===== src/rtl/spi_slave.sv =====
// SPI mode-0 slave: command byte followed by data bytes; response bytes are
// driven on MISO from a 64-bit word latched when the command byte completes.
module spi_slave #(
  parameter int SYNC_STAGES = 2
) (
  input  logic        clk,
  input  logic        reset,
  input  logic        spi_ssel_n,
  input  logic        spi_sclk,
  input  logic        spi_mosi,
  output logic        spi_miso,
  output logic [7:0]  spi_cmd,
  output logic [63:0] spi_rxdata,
  output logic        spi_msg_end,
  input  logic [63:0] spi_txdata,
  input  logic        spi_txdata_valid
);

  typedef enum logic [1:0] {IDLE, CMD, DATA} state_t;

  logic [SYNC_STAGES-1:0] ssel_sync_reg, sclk_sync_reg, mosi_sync_reg, flush_reg;
  logic ssel_d_reg, sclk_d_reg, armed_reg;
  logic ssel_s, sclk_s, mosi_s;
  logic ssel_fall, ssel_rise, sclk_rise, sclk_fall;

  assign ssel_s = ssel_sync_reg[SYNC_STAGES-1];
  assign sclk_s = sclk_sync_reg[SYNC_STAGES-1];
  assign mosi_s = mosi_sync_reg[SYNC_STAGES-1];

  // armed_reg blocks a false select edge when reset is released with
  // ssel_n already low: a message only starts after ssel_n was seen high.
  assign ssel_fall = armed_reg & ssel_d_reg & ~ssel_s;
  assign ssel_rise = ~ssel_d_reg & ssel_s;
  assign sclk_rise = ~sclk_d_reg & sclk_s;
  assign sclk_fall = sclk_d_reg & ~sclk_s;

  always_ff @(posedge clk or posedge reset) begin
    if (reset) begin
      ssel_sync_reg <= '1;
      sclk_sync_reg <= '0;
      mosi_sync_reg <= '0;
      flush_reg     <= '0;
      ssel_d_reg    <= 1'b1;
      sclk_d_reg    <= 1'b0;
      armed_reg     <= 1'b0;
    end else begin
      ssel_sync_reg <= {ssel_sync_reg[SYNC_STAGES-2:0], spi_ssel_n};
      sclk_sync_reg <= {sclk_sync_reg[SYNC_STAGES-2:0], spi_sclk};
      mosi_sync_reg <= {mosi_sync_reg[SYNC_STAGES-2:0], spi_mosi};
      flush_reg     <= {flush_reg[SYNC_STAGES-2:0], 1'b1};
      ssel_d_reg    <= ssel_s;
      sclk_d_reg    <= sclk_s;
      if (flush_reg[SYNC_STAGES-1] && ssel_s)
        armed_reg <= 1'b1;
    end
  end

  state_t      state_reg, state_next;
  logic [2:0]  bit_cnt_reg, bit_cnt_next;
  logic [6:0]  shift_reg, shift_next;
  logic [7:0]  cmd_reg, cmd_next;
  logic [63:0] rx_reg, rx_next;
  logic [63:0] tx_reg, tx_next;
  logic        miso_reg, miso_next;
  logic        msg_end_reg, msg_end_next;

  always_ff @(posedge clk or posedge reset) begin
    if (reset) begin
      state_reg   <= IDLE;
      bit_cnt_reg <= '0;
      shift_reg   <= '0;
      cmd_reg     <= '0;
      rx_reg      <= '0;
      tx_reg      <= '0;
      miso_reg    <= 1'b0;
      msg_end_reg <= 1'b0;
    end else begin
      state_reg   <= state_next;
      bit_cnt_reg <= bit_cnt_next;
      shift_reg   <= shift_next;
      cmd_reg     <= cmd_next;
      rx_reg      <= rx_next;
      tx_reg      <= tx_next;
      miso_reg    <= miso_next;
      msg_end_reg <= msg_end_next;
    end
  end

  logic       start, busy;
  logic [2:0] cnt_base;
  logic [7:0] rx_byte, tx_byte;

  always_comb begin
    state_next   = state_reg;
    bit_cnt_next = bit_cnt_reg;
    shift_next   = shift_reg;
    cmd_next     = cmd_reg;
    rx_next      = rx_reg;
    tx_next      = tx_reg;
    miso_next    = miso_reg;
    msg_end_next = 1'b0;

    start    = (state_reg == IDLE) && ssel_fall;
    busy     = (state_reg != IDLE) && !ssel_rise;
    // An SCLK edge coinciding with the select edge is the message's first bit.
    cnt_base = start ? 3'd0 : bit_cnt_reg;
    rx_byte  = {shift_reg, mosi_s};
    tx_byte  = tx_reg[7:0];

    case (state_reg)
      IDLE: begin
        if (start) begin
          state_next   = CMD;
          bit_cnt_next = 3'd0;
          rx_next      = '0;
          tx_next      = '0;
          miso_next    = 1'b0;
        end
      end
      CMD, DATA: begin
        if (ssel_rise) begin
          state_next   = IDLE;
          msg_end_next = 1'b1;
          miso_next    = 1'b0;
        end
      end
      default: state_next = IDLE;
    endcase

    if ((start || busy) && sclk_rise) begin
      shift_next   = rx_byte[6:0];
      bit_cnt_next = cnt_base + 3'd1;
      if (cnt_base == 3'd7) begin
        if (state_reg == DATA) begin
          rx_next = {rx_byte, rx_reg[63:8]};
          tx_next = {8'h00, tx_reg[63:8]};
        end else begin
          cmd_next   = rx_byte;
          tx_next    = spi_txdata_valid ? spi_txdata : 64'h0;
          state_next = DATA;
        end
      end
    end

    // bit_cnt counts bits already taken, so ~bit_cnt selects the next one to send.
    if (busy && (state_reg == DATA) && sclk_fall)
      miso_next = tx_byte[~bit_cnt_reg];
  end

  assign spi_miso    = miso_reg;
  assign spi_cmd     = cmd_reg;
  assign spi_rxdata  = rx_reg;
  assign spi_msg_end = msg_end_reg;

endmodule


===== config.mk =====
export PLATFORM = ihp-sg13g2
export DESIGN_NAME = spi_slave
export DESIGN_NICKNAME = d
export VERILOG_FILES = /design/src/rtl/spi_slave.sv
export SDC_FILE = /design/constraint.sdc
export NUM_CORES = 1
export LEC_CHECK = 0
export ABC_AREA = 1
export BUFFER_PORTS_ARGS = -buffer_cell sg13g2_buf_2
export CORE_ASPECT_RATIO = 1.4
export CORE_UTILIZATION = 57
export DETAILED_ROUTE_END_ITERATION = 10
export GPL_TIMING_DRIVEN = 0
export HOLD_SLACK_MARGIN = 0.05
export PLACE_DENSITY = 0.9
export SLEW_MARGIN = 20
export SYNTH_ARGS = -nofsm -noshare
export SYNTH_HDL_FRONTEND = slang
export SYNTH_SLANG_ARGS = --single-unit

===== constraint.sdc =====
create_clock -name clk -period 4.1 [get_ports clk]
set_clock_uncertainty 0.2 [all_clocks]
set_input_delay 0.41 -clock clk [delete_from_list [all_inputs] [get_ports clk]]
set_output_delay 0.41 -clock clk [all_outputs]
set_load 0.01 [all_outputs]

# == Yosys cells after proc, flatten, opt, wreduce, memory -nomap -nowiden ==
# Index checks and enable logic that the tools add are counted.
# word_totals
register_bits,161
input_bits,70
out_inout_bits,74
word_cells,76
# op_classes
addsub,1
magnitude_cmp,1
eq_ne,5
mux,28
n_bitwise,11
n_reduce_logical,15
# ops
op,n
two-way mux 64 bit,11
two-way mux 2 bit,5
two-way mux 3 bit,3
logical AND 1 bit,6
two-way mux 1 bit,6
AND reduction 3 bit,2
AND 1 bit,5
inverter 1 bit,5
< comparator 3 x 4 -> 1 bit (second input constant),1
case mux 2 bit (2 select lines),1
nonzero test 2 bit,2
adder 3 x 1 -> 3 bit (second input constant),1
binary-select mux 1 bit (select 3 bit),1
equality test 3 bit (second input constant),1
!= test 3 x 2 -> 1 bit (second input constant),1
!= test 3 bit (second input constant),1
inverter 3 bit,1
nonzero test 3 bit,1
equality test 2 x 1 -> 1 bit (second input constant),1
equality test 2 bit (second input constant),1
logical NOT 2 bit,1
case mux 1 bit (2 select lines),1
OR reduction 2 bit,1
logical NOT 1 bit,1
logical OR 1 bit,1

# == Logic depth before layout (Yosys ltp) ==
# logic_depth
ltp_word,8
ltp_mapped,13
ltp_nobuf,10

# == Worst setup path after synthesis ==
# OpenSTA, ideal clock, no wires.
# synth_path
path_kind,reg-to-reg
from,register state_reg[1]
to,register tx_reg[56]
setup_ps,127
arrival_ps,1023
required_time_ps,3773
path_slack_ps,2750
path_stages_with_launch,13
n_path_buf,4
synth_period_minus_slack_ps,1350
path_cell_list,dfrbpq_1 inv_1 nand2_2 inv_1 nand2_1 buf_8 nand2_2 nor3_2 buf_8 nand3_1 buf_4 buf_8 o21ai_1
# synth_between
elab_chain_cells,6
word_cells_on_any_way,14
cone_classes,eq/ne (2); mux (6); reduce/logical (6)
# synth_lines
element,line,source
start: declaration,58,"state_t state_reg, state_next;"
start signal: assignment,78,state_reg <= state_next;
logical NOT 2 bit,"103, 110",
logical AND 1 bit,103,start = (state_reg == IDLE) && ssel_fall;
two-way mux 3 bit / two-way mux 64 bit (equally long branches),"106, 112",
equality test 3 bit / two-way mux 64 bit (equally long branches),"133, 110",
two-way mux 64 bit,133,if (cnt_base == 3'd7) begin
two-way mux 64 bit (*),130,if ((start || busy) && sclk_rise) begin
named net tx_next[56],63,"logic [63:0] tx_reg, tx_next;"
end signal: assignment,83,tx_reg <= tx_next;
end: declaration,63,
# The timed path passes the listed nets; every way through them passes the cells marked *.
# A chain may end at the register's enable or synchronous reset.

# == Worst setup path in the final report ==
# layout_path
from,register ssel_sync_reg[1]
to,register tx_reg[40]
# layout_between
elab_chain_cells,7
word_cells_on_any_way,14
cone_classes,eq/ne (1); mux (5); bitwise (3); reduce/logical (5)
# layout_lines
element,line,source
start: declaration,21,"logic [SYNC_STAGES-1:0] ssel_sync_reg, sclk_sync_reg, mosi_sync_reg, flush_reg;"
start signal: assignment,47,"ssel_sync_reg <= {ssel_sync_reg[SYNC_STAGES-2:0], spi_ssel_n};"
inverter 1 bit,32,assign ssel_fall = armed_reg & ssel_d_reg & ~ssel_s;
AND 1 bit,32,
logical AND 1 bit,103,
two-way mux 3 bit / two-way mux 64 bit (equally long branches),"106, 112",
equality test 3 bit / two-way mux 64 bit (equally long branches),"133, 110",
two-way mux 64 bit,133,
two-way mux 64 bit (*),130,
named net tx_next[40],63,
# Marked as above.

==> metrics.md <==
| Metric | Value |
|---|---|
| # resized after CTS | `0` |
| Initial antenna violation count | `0` |
| Setup WS pre-CTS | `1.94 ns` |
| Die X | `171 µm` |
| Syn avg cell area | `15.3 µm²` |
| DRC errors left | `0` |
| CTS H-tree lvls | `5` |
| DR WL/cell | `28.0 µm` |
| Post-Syn Area | `14800 µm²` |
| N_diodes | `0` |
| Pin count of the biggest net entering global routing | `17` |
| Std-Cell Rows | `50` |
| DP HPWL | `26800 µm` |
| Crit path DAT | `2.32 ns` |
| GR Metal3 Demand/Resource | `0.172` |
| Clock sinks | `161` |
| Ordered list of cells on the worst path | `inv_2 > nand2_2 > nand2_2 > nand2_1 > nand2_2 > nor3_2 > buf_8 > buf_1 > buf_8 > buf_1 > buf_4 > buf_1 > nand4_1 > nand3_1` |
| Fill cell count | `1117` |
| Fin Hold WS | `0.0639 ns` |
| Critical-path maximum fanout | `8` |
| Syn nets | `1033` |
| Critical path capture point type | `flip-flop` |
| CTS root buffer | `buf_8` |
| Final Cell Area | `18600 µm²` |
| Post-DP Area | `16800 µm²` |
| Drt via density | `6.40` |
| Final period util | `0.555` |
| Number of global-route vias before repair | `7814` |
| Worst path required time | `4.14 ns` |
| PwrDens | `223 nW/µm²` |
| Starting Density | `0.577` |
| CTS tree | `built` |
| Largest stage delay, worst path | `0.22 ns` |
| Critical path type | `flip-flop to flip-flop` |
| Sum Neg Setup Slack | `0 ns` |
| Startpoint types | `flip-flop` |
| Distinct cells, synth | `22` |
| Fin nets | `1352` |
| Detailed Route WL | `35900 µm` |
| Num ports | `144` |
| Tap Cells | `0` |
| Peak Freq | `0.439 GHz` |
| # setup viols final | `0` |
| Via count | `8200` |
| GR peak layer | `Metal2` |
| Inst Count DP | `1214` |
| Remaining Overflow, GRT | `0` |
| PortBufs | `142` |
| Global-route wire length before repair | `55300 µm` |
| Final setup margin | `1.82 ns` |
| Total Routing Usage GR | `0.126` |
| Failing checks | `max-fanout violations` |
| Fin crit period | `2.28 ns` |
| Max Transition Viols Final | `0` |
| Grt Metal4 use | `0.0129` |
| Iteration count of the initial detailed-routing pass | `5` |
| Seq/Total Area, Yosys | `0.534` |
| Layout Cells excl Fill | `1281` |
| Final Wtd Congestion | `0.513` |
| Gate Count Post-Synth | `963` |
| FF+latch count, synth | `161` |
| Starting DRT DRC Count | `675` |
| Fraction of layout cells with a size suffix above 1 | `0.194` |
| RSZ-0062 raised after global routing | `false` |
| Final Hold Vio Count | `0` |
| Power Total | `4.16 mW` |
| Slowest cell on the critical path | `dfrbpq_1` |
| HP Class | `flip-flop to flip-flop` |
| Max-cap violations | `0` |
| Pins over their fanout limit | `1` |
| Status | `complete, but fails checks` |
| Die footprint | `38500 µm²` |
| Clk Latency, worst-skew pair | `0.37 ns` |
| Die height | `225 µm` |
| Detail Route Antenna Nets | `0` |
| Deepest clock path buffer count | `3` |
| Area growth syn-to-layout | `26.1%` |
| Yosys Warn Count | `1` |
| Rel. slew slack | `0.864` |
| Util after Layout | `0.728` |
| Worst-margin pin slew | `0.341 ns` |
| CTS Buf Count | `49` |
| Worst vdd ir | `3230 µV` |
| P_leak | `580 nW` |
| GR Metal2 Demand/Resource | `0.337` |
| Worst-path clk slew | `0.03 ns` |
| Core ar. | `25600 µm²` |
## report_power, final
part           internal [mW]  switching [mW]  total, mW
logic                 0.0889           0.175      0.264
clock network           1.16           0.528       1.68
registers               2.19          0.0247       2.21
total                   3.43           0.728       4.16
## synth_stat cells
cell type / instances / area share
o21ai_1: 25 / 0.015
dfrbpq_1: 161 / 0.53
nand2_2: 6 / 0.0044
nand3_1: 132 / 0.081
tiehi: 1 / 0.00049
buf_2: 18 / 0.011
inv_4: 1 / 0.00074
nor2b_1: 48 / 0.030
inv_1: 87 / 0.032
a21oi_1: 7 / 0.0043
nor3_2: 1 / 0.0011
inv_2: 1 / 0.00049
a22oi_1: 3 / 0.0022
a21o_1: 2 / 0.0017
buf_4: 19 / 0.019
xor2_1: 1 / 0.00098
nor3_1: 1 / 0.00061
buf_1: 38 / 0.019
nor2_1: 13 / 0.0064
nand4_1: 113 / 0.083
nand2_1: 274 / 0.13
buf_8: 11 / 0.018
## per-layer routing
metal	part of all wire	wire length (µm)
Metal2	0.52	18700
Metal4	0.084	3000
Metal3	0.39	14200
Metal5	0.00081	29
## cell families (layout without fill, tap and decap cells)
group           Yosys count  count (layout)  synth area share
simple gates            588             588             0.341
buf+inv                 175             493            0.0993
flops                   161             161             0.534
compound gates           37              37            0.0236
other cells               1               1          0.000492
xor+xnor                  1               1          0.000983
## final timing paths
check | from | to | slack [ns] | cells after the start
max reg2reg | ssel_sync_reg[1] | tx_reg[40] | 1.82 | 14
min | ssel_sync_reg[1] | ssel_d_reg | 0.06 | 0
min in group asynchronous | reset | tx_reg[55] | 0.36 | 3
max in group asynchronous | reset | sclk_d_reg | 2.54 | 6
min reg2reg | ssel_sync_reg[1] | ssel_d_reg | 0.06 | 0
max | ssel_sync_reg[1] | tx_reg[40] | 1.82 | 14
## final cells by class
class                      count  area [µm²]  area share
timing repair buffer         268        2350       0.126
tie                            1        7.26    0.000390
buffer                        86         974      0.0523
multi-input combinational    626        5400       0.290
inverter                      89         492      0.0264
clock inverter                 1        5.44    0.000292
sequential                   161        7890       0.424
clock buffer                  49        1500      0.0808
## placed cells by master, fill, tap and decap left out
master	Yosys	layout
xor2_1	1	1
nand2_2	6	6
nor3_1	1	1
buf_8	11	44
nand2_1	274	274
inv_2	1	1
inv_1	87	88
nor2_1	13	13
buf_1	38	148
buf_4	19	19
buf_16	0	16
dfrbpq_1	161	161
a21o_1	2	2
o21ai_1	25	25
nor3_2	1	1
nand4_1	113	113
dlygate4sd3_1	0	16
a21oi_1	7	7
nand3_1	132	132
inv_4	1	1
a22oi_1	3	3
nor2b_1	48	48
tiehi	1	1
buf_2	18	160
## worst max-delay path: cells and delay by family, from the launching register on
kind,cells,cell delay [ns]
AND/OR/NAND/NOR,7,0.72
flip-flops,1,0.22
buffers and inverters,7,1.01
## timing repair
item / in CTS / in global routing
setup buffers: 0 / 0
hold buffers: 16 / 0
hold endpoints to repair: 16 / 0
Power figures use the tool's default switching activity.
